## src/rtl/spi_fl_sequencer_if.sv

```systemverilog
// Request/response and spi_master_fl handshake bundle shared by the CPU-side
// controller, the command sequencer and the SPI flash master.
interface spi_fl_sequencer_if;
    logic        req_valid;
    logic        req_ready;
    logic [1:0]  req_op;
    logic [23:0] req_addr;
    logic [7:0]  req_data;
    logic        resp_valid;
    logic [7:0]  resp_data;
    logic        resp_err;
    logic [7:0]  spi_data_in;
    logic [23:0] spi_address;
    logic [7:0]  spi_command;
    logic        spi_validflag;
    logic        spi_tofrom_fl;
    logic [7:0]  spi_data_out;
    logic        spi_validflag_out;
    logic        spi_tready;

    // Sequencer side
    modport slave (
        input  req_valid, req_op, req_addr, req_data,
        input  spi_data_out, spi_validflag_out, spi_tready,
        output req_ready, resp_valid, resp_data, resp_err,
        output spi_data_in, spi_address, spi_command, spi_validflag, spi_tofrom_fl
    );

    // CPU controller plus flash master environment
    modport master (
        output req_valid, req_op, req_addr, req_data,
        output spi_data_out, spi_validflag_out, spi_tready,
        input  req_ready, resp_valid, resp_data, resp_err,
        input  spi_data_in, spi_address, spi_command, spi_validflag, spi_tofrom_fl
    );
endinterface

```

## src/rtl/spi_fl_sequencer.sv

```systemverilog
module spi_fl_sequencer #(
    parameter logic [7:0]  CMD_READ = 8'h03,
    parameter logic [7:0]  CMD_WREN = 8'h06,
    parameter logic [7:0]  CMD_PP   = 8'h02,
    parameter logic [7:0]  CMD_SE   = 8'h20,
    parameter logic [7:0]  CMD_RDSR = 8'h05,
    parameter int unsigned WIP_BIT  = 0,
    parameter logic [15:0] POLL_MAX = 16'd4096
) (
    input  logic              clk,
    input  logic              rst,
    spi_fl_sequencer_if.slave bus
);
    typedef enum logic [2:0] {
        S_IDLE, S_ISSUE, S_WAIT_BUSY, S_WAIT_DONE, S_NEXT, S_RESP
    } state_t;

    localparam logic [1:0] OP_READ  = 2'd0;
    localparam logic [1:0] OP_PROG  = 2'd1;
    localparam logic [1:0] OP_ERASE = 2'd2;

    state_t      state_q;
    logic [1:0]  op_q;
    logic [1:0]  step_q;
    logic [23:0] addr_q;
    logic [7:0]  data_q;
    logic [7:0]  cap_q;
    logic        req_ready_q;
    logic        resp_valid_q;
    logic [7:0]  resp_data_q;
    logic        vf_q;
    logic        tofrom_q;
    logic [7:0]  cmd_q;
    logic [23:0] spi_addr_q;
    logic [7:0]  din_q;
    logic        poll_limit;

`ifdef SPI_FL_SEQ_TIMEOUT_EN
    logic [15:0] poll_q;
    logic        resp_err_q;
    assign poll_limit   = (poll_q == POLL_MAX);
    assign bus.resp_err = resp_err_q;
`else
    assign poll_limit   = 1'b0;
    assign bus.resp_err = 1'b0;
`endif

    logic [7:0]  step_cmd;
    logic        step_wr;
    logic        step_loop;
    logic        step_last;
    logic [23:0] step_addr;
    logic [7:0]  step_din;

    always_comb begin
        step_cmd  = CMD_RDSR;
        step_wr   = 1'b0;
        step_loop = 1'b0;
        step_last = 1'b1;
        step_addr = 24'd0;
        step_din  = 8'd0;
        case (op_q)
            OP_READ: begin
                step_cmd  = CMD_READ;
                step_addr = addr_q;
            end
            OP_PROG, OP_ERASE: begin
                case (step_q)
                    2'd0: begin
                        step_cmd  = CMD_WREN;
                        step_wr   = 1'b1;
                        step_last = 1'b0;
                    end
                    2'd1: begin
                        step_cmd  = (op_q == OP_PROG) ? CMD_PP : CMD_SE;
                        step_wr   = 1'b1;
                        step_last = 1'b0;
                        step_addr = addr_q;
                        step_din  = (op_q == OP_PROG) ? data_q : 8'd0;
                    end
                    default: step_loop = 1'b1;
                endcase
            end
            default: ;
        endcase
    end

    always_ff @(posedge clk or negedge rst) begin
        if (!rst) begin
            state_q      <= S_IDLE;
            op_q         <= 2'd0;
            step_q       <= 2'd0;
            addr_q       <= 24'd0;
            data_q       <= 8'd0;
            cap_q        <= 8'd0;
            req_ready_q  <= 1'b1;
            resp_valid_q <= 1'b0;
            resp_data_q  <= 8'd0;
            vf_q         <= 1'b0;
            tofrom_q     <= 1'b0;
            cmd_q        <= 8'd0;
            spi_addr_q   <= 24'd0;
            din_q        <= 8'd0;
`ifdef SPI_FL_SEQ_TIMEOUT_EN
            poll_q       <= 16'd0;
            resp_err_q   <= 1'b0;
`endif
        end else begin
            if (state_q != S_IDLE && bus.spi_validflag_out)
                cap_q <= bus.spi_data_out;

            case (state_q)
                S_IDLE: begin
                    if (bus.req_valid) begin
                        op_q        <= bus.req_op;
                        addr_q      <= bus.req_addr;
                        data_q      <= bus.req_data;
                        step_q      <= 2'd0;
                        cap_q       <= 8'd0;
                        req_ready_q <= 1'b0;
`ifdef SPI_FL_SEQ_TIMEOUT_EN
                        poll_q      <= 16'd0;
`endif
                        state_q     <= S_ISSUE;
                    end
                end
                S_ISSUE: begin
                    if (bus.spi_tready) begin
                        vf_q       <= 1'b1;
                        cmd_q      <= step_cmd;
                        tofrom_q   <= step_wr;
                        spi_addr_q <= step_addr;
                        din_q      <= step_din;
                        state_q    <= S_WAIT_BUSY;
                    end
                end
                S_WAIT_BUSY: begin
                    vf_q <= 1'b0;
                    if (!bus.spi_tready)
                        state_q <= S_WAIT_DONE;
                end
                S_WAIT_DONE: begin
                    if (bus.spi_tready)
                        state_q <= S_NEXT;
                end
                S_NEXT: begin
                    if (step_loop && cap_q[WIP_BIT] && !poll_limit) begin
`ifdef SPI_FL_SEQ_TIMEOUT_EN
                        poll_q  <= poll_q + 16'd1;
`endif
                        state_q <= S_ISSUE;
                    end else if (step_last) begin
                        resp_valid_q <= 1'b1;
                        resp_data_q  <= cap_q;
`ifdef SPI_FL_SEQ_TIMEOUT_EN
                        resp_err_q   <= step_loop && cap_q[WIP_BIT];
`endif
                        state_q      <= S_RESP;
                    end else begin
                        step_q  <= step_q + 2'd1;
                        state_q <= S_ISSUE;
                    end
                end
                S_RESP: begin
                    resp_valid_q <= 1'b0;
`ifdef SPI_FL_SEQ_TIMEOUT_EN
                    resp_err_q   <= 1'b0;
`endif
                    req_ready_q  <= 1'b1;
                    state_q      <= S_IDLE;
                end
                default: state_q <= S_IDLE;
            endcase
        end
    end

    assign bus.req_ready     = req_ready_q;
    assign bus.resp_valid    = resp_valid_q;
    assign bus.resp_data     = resp_data_q;
    assign bus.spi_validflag = vf_q;
    assign bus.spi_tofrom_fl = tofrom_q;
    assign bus.spi_command   = cmd_q;
    assign bus.spi_address   = spi_addr_q;
    assign bus.spi_data_in   = din_q;
endmodule

```

## src/flat_wrapper.sv

```systemverilog
// flat-port wrapper written by rule: the top's interface ports become plain ports
module spi_fl_sequencer_flat 
#(
    parameter logic [7:0]  CMD_READ = 8'h03,
    parameter logic [7:0]  CMD_WREN = 8'h06,
    parameter logic [7:0]  CMD_PP   = 8'h02,
    parameter logic [7:0]  CMD_SE   = 8'h20,
    parameter logic [7:0]  CMD_RDSR = 8'h05,
    parameter int unsigned WIP_BIT  = 0,
    parameter logic [15:0] POLL_MAX = 16'd4096
)
  (clk, rst, bus_req_valid, bus_req_op, bus_req_addr, bus_req_data, bus_spi_data_out, bus_spi_validflag_out, bus_spi_tready, bus_req_ready, bus_resp_valid, bus_resp_data, bus_resp_err, bus_spi_data_in, bus_spi_address, bus_spi_command, bus_spi_validflag, bus_spi_tofrom_fl);
  spi_fl_sequencer_if bus_i ();
  input  logic clk;
  input  logic rst;
  input wire logic [$bits(bus_i.req_valid)-1:0] bus_req_valid;
  input wire logic [$bits(bus_i.req_op)-1:0] bus_req_op;
  input wire logic [$bits(bus_i.req_addr)-1:0] bus_req_addr;
  input wire logic [$bits(bus_i.req_data)-1:0] bus_req_data;
  input wire logic [$bits(bus_i.spi_data_out)-1:0] bus_spi_data_out;
  input wire logic [$bits(bus_i.spi_validflag_out)-1:0] bus_spi_validflag_out;
  input wire logic [$bits(bus_i.spi_tready)-1:0] bus_spi_tready;
  output wire logic [$bits(bus_i.req_ready)-1:0] bus_req_ready;
  output wire logic [$bits(bus_i.resp_valid)-1:0] bus_resp_valid;
  output wire logic [$bits(bus_i.resp_data)-1:0] bus_resp_data;
  output wire logic [$bits(bus_i.resp_err)-1:0] bus_resp_err;
  output wire logic [$bits(bus_i.spi_data_in)-1:0] bus_spi_data_in;
  output wire logic [$bits(bus_i.spi_address)-1:0] bus_spi_address;
  output wire logic [$bits(bus_i.spi_command)-1:0] bus_spi_command;
  output wire logic [$bits(bus_i.spi_validflag)-1:0] bus_spi_validflag;
  output wire logic [$bits(bus_i.spi_tofrom_fl)-1:0] bus_spi_tofrom_fl;
  assign bus_i.req_valid = bus_req_valid;
  assign bus_i.req_op = bus_req_op;
  assign bus_i.req_addr = bus_req_addr;
  assign bus_i.req_data = bus_req_data;
  assign bus_i.spi_data_out = bus_spi_data_out;
  assign bus_i.spi_validflag_out = bus_spi_validflag_out;
  assign bus_i.spi_tready = bus_spi_tready;
  assign bus_req_ready = bus_i.req_ready;
  assign bus_resp_valid = bus_i.resp_valid;
  assign bus_resp_data = bus_i.resp_data;
  assign bus_resp_err = bus_i.resp_err;
  assign bus_spi_data_in = bus_i.spi_data_in;
  assign bus_spi_address = bus_i.spi_address;
  assign bus_spi_command = bus_i.spi_command;
  assign bus_spi_validflag = bus_i.spi_validflag;
  assign bus_spi_tofrom_fl = bus_i.spi_tofrom_fl;
  spi_fl_sequencer #(.CMD_READ(CMD_READ), .CMD_WREN(CMD_WREN), .CMD_PP(CMD_PP), .CMD_SE(CMD_SE), .CMD_RDSR(CMD_RDSR), .WIP_BIT(WIP_BIT), .POLL_MAX(POLL_MAX)) u_core (.clk(clk), .rst(rst), .bus(bus_i));
endmodule
```

## config.mk

```make
export PLATFORM = ihp-sg13g2
export DESIGN_NAME = spi_fl_sequencer_flat
export DESIGN_NICKNAME = d
export VERILOG_FILES = /design/src/rtl/spi_fl_sequencer_if.sv /design/src/rtl/spi_fl_sequencer.sv /design/src/flat_wrapper.sv
export SDC_FILE = /design/constraint.sdc
export NUM_CORES = 1
export LEC_CHECK = 0
export ABC_AREA = 1
export BUFFER_PORTS_ARGS = -buffer_cell sg13g2_buf_2
export CELL_PAD_IN_SITES_DETAIL_PLACEMENT = 0
export CELL_PAD_IN_SITES_GLOBAL_PLACEMENT = 1
export CORE_MARGIN = 25
export CORE_UTILIZATION = 43
export CTS_CLUSTER_SIZE = 5
export DETAILED_ROUTE_END_ITERATION = 10
export PLACE_DENSITY = 0.9
export SLEW_MARGIN = 20
export SYNTH_ARGS = -nofsm -noshare
export SYNTH_HDL_FRONTEND = slang
export SYNTH_SLANG_ARGS = --single-unit
export TNS_END_PERCENT = 30
```

## constraint.sdc

```tcl
create_clock -name clk -period 1.2 [get_ports clk]
set_input_delay 0.3 -clock clk [delete_from_list [all_inputs] [get_ports clk]]
set_output_delay 0.3 -clock clk [all_outputs]
set_load 0.05 [all_outputs]
```

Yosys cells after proc, flatten, opt, wreduce, memory -nomap -nowiden
Index checks and enable logic that the tools add are counted.

Input port bits: 47. Logic and storage cells: 85. Output and inout bits: 53. Bits in registers: 99.

Reduce and logical (&&, ||, !) cells: 20. Mux-type cells: 34. Add/sub/neg operators: 1. Equality and inequality tests: 15. Bitwise gates (word level): 1.

Operators by type and width (count): 2-to-1 mux 8 bit (6); case mux 24 bit (2 select lines) (1); case mux 8 bit (2 select lines) (2); 2-to-1 mux 24 bit (1); 2-to-1 mux 3 bit (6); case mux 3 bit (5 select lines) (1); inequality test 2 bit (second input constant) (6); 2-to-1 mux 1 bit (9); AND reduction 2 bit (4); AND reduction 4 bit (2); nonzero test 2 bit (4); equality test 3 x 2 -> 1 bit (second input constant) (2); equality test 3 bit (second input constant) (2); 2-to-1 mux 2 bit (3); 2-to-1 mux 6 bit (1); case mux 1 bit (2 select lines) (3); AND reduction 3 bit (2); equality test 2 x 1 -> 1 bit (second input constant) (2); logical NOT 2 bit (2); case mux 2 bit (2 select lines) (1); OR reduction 2 bit (2); equality test 3 x 1 -> 1 bit (second input constant) (1); logical NOT 3 bit (1); nonzero test 3 bit (1); other kinds (5) (6).

Longest topological paths before layout
Gate-level depths: netlist of run 1.

Depth in word-level cells: 7. Depth in mapped cells: 8. Gate-level depth less buffers: 7.

Worst setup path before layout of run 1
OpenSTA, ideal clock, no wires.

Kind: input to register. Start point: in bus_spi_tready. End point: reg u_core.din_q[0] (netlist: u_core.bus.spi_data_in[0]). Buffers on the path: 1. Library setup time: 129 ps. Data required time: 1071 ps. Data arrival time: 793 ps. Stages: 5. Path slack: 278 ps. Cells stage by stage: inv_1 nor3_2 buf_8 nand2_2 o21ai_1.

Word-level cells in the longest chain between the ends: 1.

Ends and longest elaborated chain: start: declaration (RTL line flat_wrapper.sv:22) `input wire logic [$bits(bus_i.spi_tready)-1:0] bus_spi_tready;`; AND reduction 2 bit (no source line); end signal: assignment (RTL line spi_fl_sequencer.sv:133) `din_q <= step_din;`; end: declaration (RTL line spi_fl_sequencer.sv:35) `logic [7:0] din_q;`.

Every way passes these cells. A chain may end at the register's enable or synchronous reset.

Final worst setup path of run 1
Start point: reg u_core.state_q[0]. End point: reg u_core.addr_q[0].

Word-level cells in the longest chain between the ends: 2.

Ends and longest elaborated chain: start: declaration (RTL line spi_fl_sequencer.sv:22) `state_t state_q;`; start signal: assignment (RTL line spi_fl_sequencer.sv:90) `state_q <= S_IDLE;`; start signal: assignment (RTL line spi_fl_sequencer.sv:124) `state_q <= S_ISSUE;`; start signal: assignment (RTL line spi_fl_sequencer.sv:134) `state_q <= S_WAIT_BUSY;`; logical NOT 3 bit (RTL line spi_fl_sequencer.sv:112) `case (state_q)`; AND reduction 2 bit (no source line); end signal: assignment (RTL line spi_fl_sequencer.sv:116) `addr_q <= bus.req_addr;`; end: declaration (RTL line spi_fl_sequencer.sv:25) `logic [23:0] addr_q;`.

Every way passes these cells.

==> results of run 1 <==
-- cell usage after synthesis (all sizes together) --
cell,count,area [um^2]
dfrbpq,95,4650
nand2,69,523
inv,53,299
nor2,44,327
o21ai,44,399
a21oi,40,363
nand3,25,227
buf,24,279
nor3,5,59.9
mux2,2,36.3
a21o,1,12.7
nor2b,1,9.07
tielo,1,7.26
xor2,1,14.5
-- cells in the final DEF, fill, tap and decap left out, types with 5 or more instances in the layout --
cell type / synthesis / routed
sg13g2_dfrbpq_1: 95 / 95
sg13g2_tielo: 1 / 5
sg13g2_nand2_1: 63 / 63
sg13g2_nor2_1: 42 / 42
sg13g2_nand3_1: 25 / 25
sg13g2_inv_1: 49 / 50
sg13g2_buf_1: 5 / 34
sg13g2_o21ai_1: 44 / 44
sg13g2_a21oi_1: 40 / 40
sg13g2_buf_8: 3 / 20
sg13g2_buf_2: 11 / 104
sg13g2_nand2_2: 6 / 6
-- metrics by stage --
| step | hold slack [ps] | instances | TNS (ps) | area [um^2] | power, uW |
|---|---|---|---|---|---|
| after floorplan | 271 | 409 | 0 | 7240 | 8910 |
| after global placement | 276 | 526 | 0 | 8250 | 9870 |
| after detailed placement | 280 | 526 | 0 | 8250 | 9990 |
| after CTS | 122 | 544 | 0 | 8650 | 11700 |
| after global routing | 109 | 547 | -18.4 | 8670 | 12300 |
| final | 139 | 547 | 0 | 8670 | 11600 |
-- worst register-to-register path, stage delays in order, from the launching register on --
cell	delay, ps
sg13g2_dfrbpq_1	240
sg13g2_nor2_2	100
sg13g2_nand3_1	150
sg13g2_buf_4	120
sg13g2_buf_8	80
sg13g2_buf_1	140
sg13g2_nor2_1	90
sg13g2_a21oi_1	50
-- area by class of cell --
type	instances	area share, %
clock buffer	17	4.52
clock inverter	1	0.0628
timing repair buffer	144	15.1
sequential	95	53.7
multi-input combinational	232	22.7
tie	5	0.418
inverter	53	3.45
-- routing by layer --
metal	wire (um)	global-route usage (%)	share of wire [%]
Metal2	7030	14.3	51
Metal3	6530	9.97	48
Metal4	144	0	1.1
Metal5	0	0	0
-- worst max path at each step --
stage                                           end
after global placement    u_core.bus.spi_address[8]
after detailed placement  u_core.bus.spi_address[7]
after floorplan           u_core.bus.spi_data_in[0]
after global routing               u_core.addr_q[0]
after CTS                          u_core.addr_q[0]
final                              u_core.addr_q[0]
-- cells by family (layout without fill, tap and decap cells) --
| group | count (synthesis) | after routing | share of synthesized area, % |
|---|---|---|---|
| AOI/OAI and AO/OA | 85 | 85 | 10.7 |
| xor gates and xnor gates | 1 | 1 | 0.201 |
| buffers and inverters | 77 | 215 | 8.03 |
| DFF | 95 | 95 | 64.5 |
| muxes | 2 | 2 | 0.503 |
| other | 1 | 5 | 0.101 |
| and+or+nand+nor | 144 | 144 | 15.9 |
-- flip-flops by register name (all words and copies together) (netlist names) --
signal                    cells
u_core.cap_q                  8
u_core.bus.spi_tofrom_fl      1
u_core.bus.resp_valid         1
u_core.addr_q                24
u_core.step_q                 2
u_core.bus.resp_data          8
u_core.op_q                   2
u_core.bus.spi_validflag      1
u_core.state_q                3
u_core.bus.req_ready          1
u_core.data_q                 8
u_core.bus.spi_command        4
u_core.bus.spi_address       24
u_core.bus.spi_data_in        8
-- repair_timing --
item                       in CTS  in global routing
setup buffers                   0                  3
resized for setup               0                  1
setup endpoints to repair       0                 31
-- where the power goes --
| group | total, uW | internal (uW) | switching (uW) |
|---|---|---|---|
| Clock | 1730 | 1010 | 725 |
| Combinational | 3390 | 1040 | 2350 |
| Sequential | 6530 | 6120 | 409 |
==> Flow_metrics.wiki, run 1 <==
{| class="wikitable"
! Metric !! Value
|-
| Status || complete, but fails checks
|-
| Failing checks || max-fanout violations
|-
| Post-DR vias/cell || ~5.4
|-
| Final worst path period need || approximately 1100 ps
|-
| Worst setup startpoint || u_core.state_q[0]
|-
| Residual DRC count || 0
|-
| Cell count along the critical path || 7
|-
| Area of the core region || around 16000 um^2
|-
| Combined area of all synthesized cells || roughly 7200 um^2
|-
| Grt ovf || 0
|-
| Via total after detailed routing || around 3000
|-
| Num Clock Sinks || 95
|-
| Largest stage delay on the critical path || ~240 ps
|-
| CP Buf/Inv Count || 3
|-
| Cells after Synth || slightly above 400
|-
| Final Setup Violations || 0
|-
| Register cell area after layout || around 4700 um^2
|-
| Chip width || 179 um
|-
| Worst EP arrival || around 1300 ps
|-
| GRT Util Overall || 5.96%
|-
| Cell with the largest stage delay on the worst path || sg13g2_dfrbpq_1
|-
| Worst Hold Launch || bus_spi_data_out[5]
|-
| Clock latency on the worst-skew pair || between 300 and 400 ps
|-
| RePlAce Congestion || 0.525
|-
| Die outline height || 179 um
|-
| Std-Cell Rows || 33
|-
| Maximum clock frequency || about 0.90 GHz
|-
| Capturing element type of the critical path || flop
|-
| Remaining antenna violation count || 0
|-
| Filler cell count || a little under 900
|-
| End point of the most critical hold path || u_core.cap_q[5]
|-
| Highest fanout seen on the critical path || 8
|-
| Routed WL || 13700 um
|-
| Reg2Reg Capture Point || u_core.addr_q[0]
|-
| Buffer cell driving the clock tree root || sg13g2_buf_4
|-
| Largest delay share family, worst path || buffers and inverters
|-
| Register bit count reported by yosys || 95
|-
| PwrDens || between 1000 and 1500 nW/um^2
|-
| I/O Pins || 100
|-
| Yosys warns || 1
|-
| Static Leakage || just over 0.5 uW
|-
| Crit start category || flop
|-
| Post-synthesis area per instance || about 18 um^2
|-
| Fraction of final layout cells with drive strength greater than 1 || about a quarter
|-
| H-tree levels || 4
|-
| Iteration-0 DRC Markers || 166
|-
| Post-route worst setup slack || around 93 ps
|-
| Routed WL per cell || 25.1 um
|-
| Hold Crit Depth || 3
|-
| DPL Wire Length || around 11000 um
|-
| Worst slack after detailed placement || 15.6 ps
|-
| Clock skew || approximately 3.0 ps
|-
| Number of buffers created by CTS || 17
|-
| Fin nets || 595
|-
| Type of the worst setup path || reg2reg
|-
| Clock tree from TritonCTS || built
|-
| Buffer depth of the longest clock path || 2
|-
| Measured slew at the worst slew-check pin || approximately 230 ps
|-
| Sequential share of the synthesized area || ~65%
|-
| Area Overhead vs Synth || 20.3%
|-
| Number of max-fanout violations in the final report || 1
|-
| Number of distinct standard cells referenced by the synthesized netlist || 22
|-
| Worst slew margin relative to its limit || 90.9%
|-
| Endpoints failing hold || 0
|-
| Max Cap Violations || 0
|-
| R2r startpoint || u_core.state_q[0]
|-
| Number of global-route vias before repair || roughly 3200
|-
| FF-to-FF path depth || 7
|-
| Cts-stage hold buffer count || 0
|-
| Data required time of the worst path || about 1400 ps
|-
| Max-slew violation count || 0
|-
| Starting density of the core || around 45%
|-
| Clock transition at path regs || 40 ps
|-
| Multi-input gate area || between 1500 and 2000 um^2
|-
| Number of tap cells added at floorplan || 0
|-
| Worst-case register-to-register setup slack || about 93 ps
|-
| Series of cell instances along the critical path || nor2_2 -> nand3_1 -> buf_4 -> buf_8 -> buf_1 -> nor2_1 -> a21oi_1
|-
| Max IR drop VDD || approximately 11 mV
|-
| Maximum number of pins on one net before global-route repair || 17
|-
| Post-Route Utilization || a little over half
|-
| Die footprint || roughly 32000 um^2
|-
| First-pass GRT wire length || roughly 21000 um
|-
| First drt pass iteration count || 4
|-
| Tcrit/Tclk final || between 90% and 100%
|-
| Worst min-delay path category || in2reg
|-
| Number of I/O port buffers || between 90 and 100
|-
| Antenna diode count || 0
|-
| Number of antenna violations at the first check in global routing || 0
|}
No activity file was read; power rests on OpenSTA's default activity.
==> inputs of run 2 (changes only) <==
- RECOVER_POWER: default -> 50
==> run 2 against run 1 <==
Against the previous run:
- critical endpoint unchanged
- worst setup slack better by 0.86 ps
- the run still ends with max-fanout violations unresolved
- clock-buffer cell count stayed put
- clock power barely moved
- largest cell class unchanged
- highest routed layer is now Metal5
==> Flow_metrics.wiki, run 2 (synthesized netlist as in run 1, its figures left out) <==
{| class="wikitable"
! Metric !! Value
|-
| Status || complete, but fails checks
|-
| Failing checks || max-fanout violations
|-
| Final worst path period need || 1110 ps (-0.857 ps)
|-
| Series of cell instances along the critical path || nor2_2 -> nand3_1 -> buf_4 -> buf_8 -> buf_1 -> nor2_1 -> a21oi_1
|-
| First-pass GRT wire length || 21100 um (unchanged)
|-
| Remaining antenna violation count || 0 (unchanged)
|-
| Fraction of final layout cells with drive strength greater than 1 || 24.3% (-1.5 points)
|-
| Num Clock Sinks || 95 (unchanged)
|-
| Die footprint || 32200 um^2 (unchanged)
|-
| Final Setup Violations || 0 (unchanged)
|-
| Fin nets || 595 (unchanged)
|-
| Routed WL || 13700 um (about the same)
|-
| DPL Wire Length || 11100 um (unchanged)
|-
| Crit start category || flop
|-
| Maximum clock frequency || 0.904 GHz (about the same)
|-
| Commonest cells after routing, fill and taps aside || 100 x sg13g2_buf_2, 95 x sg13g2_dfrbpq_1, 63 x sg13g2_nand2_1
|-
| RePlAce Congestion || 0.525 (unchanged)
|-
| Post-DR vias/cell || 5.43 (-0.17%)
|-
| Clock skew || 3.42 ps (+0.413 ps)
|-
| Max Cap Violations || 0 (unchanged)
|-
| Buffer depth of the longest clock path || 2 (unchanged)
|-
| Post-layout instance count excluding filler cells || 547 (unchanged)
|-
| Final total negative setup slack || 0 ps (unchanged)
|-
| Number of antenna violations at the first check in global routing || 0 (unchanged)
|-
| Most common cell after layout, fill and taps aside || sg13g2_buf_2
|-
| Chip width || 179 um (unchanged)
|-
| Highest fanout seen on the critical path || 8 (unchanged)
|-
| Number of buffers created by CTS || 17 (unchanged)
|-
| I/O Pins || 100 (unchanged)
|-
| Grt ovf || 0 (unchanged)
|-
| Clock tree from TritonCTS || built
|-
| Number of max-fanout violations in the final report || 1 (unchanged)
|-
| Starting density of the core || 44.9% (unchanged)
|-
| Data required time of the worst path || 1410 ps (about the same)
|-
| First drt pass iteration count || 4 (unchanged)
|-
| Die outline height || 179 um (unchanged)
|-
| Maximum number of pins on one net before global-route repair || 17 (unchanged)
|-
| Area Overhead vs Synth || 19.4%
|-
| Instance count after placement with tap cells included || 526 (unchanged)
|-
| Measured slew at the worst slew-check pin || 228 ps (+0.184 ps)
|-
| Worst slack after detailed placement || 15.6 ps (unchanged)
|-
| Buffer cell driving the clock tree root || sg13g2_buf_4
|-
| Static Leakage || 0.514 uW (+0.33%)
|-
| FF-to-FF path depth || 7 (unchanged)
|-
| PwrDens || 1350 nW/um^2 (+0.64%)
|-
| Type of the worst setup path || reg2reg
|-
| Number of I/O port buffers || 94 (unchanged)
|-
| Post-Route Utilization || 53.6% (-0.40 points)
|-
| GRT Util Overall || 5.96% (unchanged)
|-
| Number of tap cells added at floorplan || 0 (unchanged)
|-
| Worst EP arrival || 1310 ps (about the same)
|-
| Max-slew violation count || 0 (unchanged)
|-
| Cts-stage hold buffer count || 0 (unchanged)
|-
| Residual DRC count || 0 (unchanged)
|-
| Capturing element type of the critical path || flop
|-
| Via total after detailed routing || 2972 (-0.17%)
|-
| Tcrit/Tclk final || 92.2% (about the same)
|-
| Post-route worst setup slack || 93.8 ps (+0.857 ps)
|-
| Iteration-0 DRC Markers || 172 (+3.6%)
|-
| Clock latency on the worst-skew pair || 330 ps (about the same)
|-
| Worst slew margin relative to its limit || 90.9% (about the same)
|-
| Routed WL per cell || 25.1 um (about the same)
|-
| Clock transition at path regs || 40 ps (about the same)
|-
| Cell with the largest stage delay on the worst path || sg13g2_dfrbpq_1
|-
| Max IR drop VDD || 11.5 mV (about the same)
|-
| Endpoints failing hold || 0 (unchanged)
|-
| Number of global-route vias before repair || 3183 (unchanged)
|-
| H-tree levels || 4 (unchanged)
|-
| Largest stage delay on the critical path || 240 ps (about the same)
|-
| Area of the core region || 16000 um^2 (unchanged)
|-
| Antenna diode count || 0 (unchanged)
|-
| Total power || 11600 uW (about the same)
|-
| Std-Cell Rows || 33 (unchanged)
|-
| Worst min-delay path category || in2reg
|-
| Hold Crit Depth || 3 (unchanged)
|}
## run 2: cell types whose count changed in the layout (fill, tap and decap cells not counted)
cell / change
sg13g2_buf_8: -3
sg13g2_buf_4: -1
sg13g2_buf_2: -4
sg13g2_buf_1: +8
## run 2: worst max-delay path, delay by kind of cell (launching register included)
family          cells  cell delay, ps
compound gates      1              50
buf+inv             3             340
flops               1             240
simple gates        3             340
## run 2: metrics by stage
stage | hold slack (ps) | instance area, um^2
CTS | 122 | 8650
floorplan | 271 | 7240
detailed placement | 280 | 8250
global route | 109 | 8610
global placement | 276 | 8250
finish | 139 | 8610
## run 2: per-layer routing
| layer | vias up | track usage, % | wire, um |
|---|---|---|---|
| Metal4 | 3 | 0 | 177 |
| Metal1 | 1651 | - | - |
| Metal2 | 1280 | 14.3 | 7000 |
| Metal5 | - | 0 | 34 |
| Metal3 | 38 | 9.97 | 6500 |
## run 2: final timing paths
check                                         from                 endpoint  slack, ps
min reg2reg                u_core.bus.resp_data[3]  u_core.bus.resp_data[3]        280
min                            bus_spi_data_out[5]          u_core.cap_q[5]        140
max reg2reg                      u_core.state_q[0]         u_core.addr_q[0]         90
min in group asynchronous                      rst  u_core.bus.resp_data[1]        280
max                              u_core.state_q[0]         u_core.addr_q[0]         90
max in group asynchronous                      rst          u_core.cap_q[3]        280
## run 2: cell type report
class / count / area (um^2)
fillers: 895 / 7440
tie cells: 5 / 36.3
repair buffers: 144 / 1250
multi-input cells: 232 / 1970
flip-flops and latches: 95 / 4650
clock buffers: 17 / 392
clock inverters: 1 / 5.44
inverters: 53 / 299
## run 2: repair_timing
| action | CTS | global route |
|---|---|---|
| endpoints found under the setup margin | 0 | 31 |
| gates resized for setup | 0 | 1 |
| setup buffers | 0 | 3 |
## run 2: where the power goes
| part | internal (uW) | total, uW | switching, uW |
|---|---|---|---|
| Combinational | 1030 | 3380 | 2350 |
| Sequential | 6120 | 6530 | 410 |
| Clock | 1010 | 1730 | 725 |
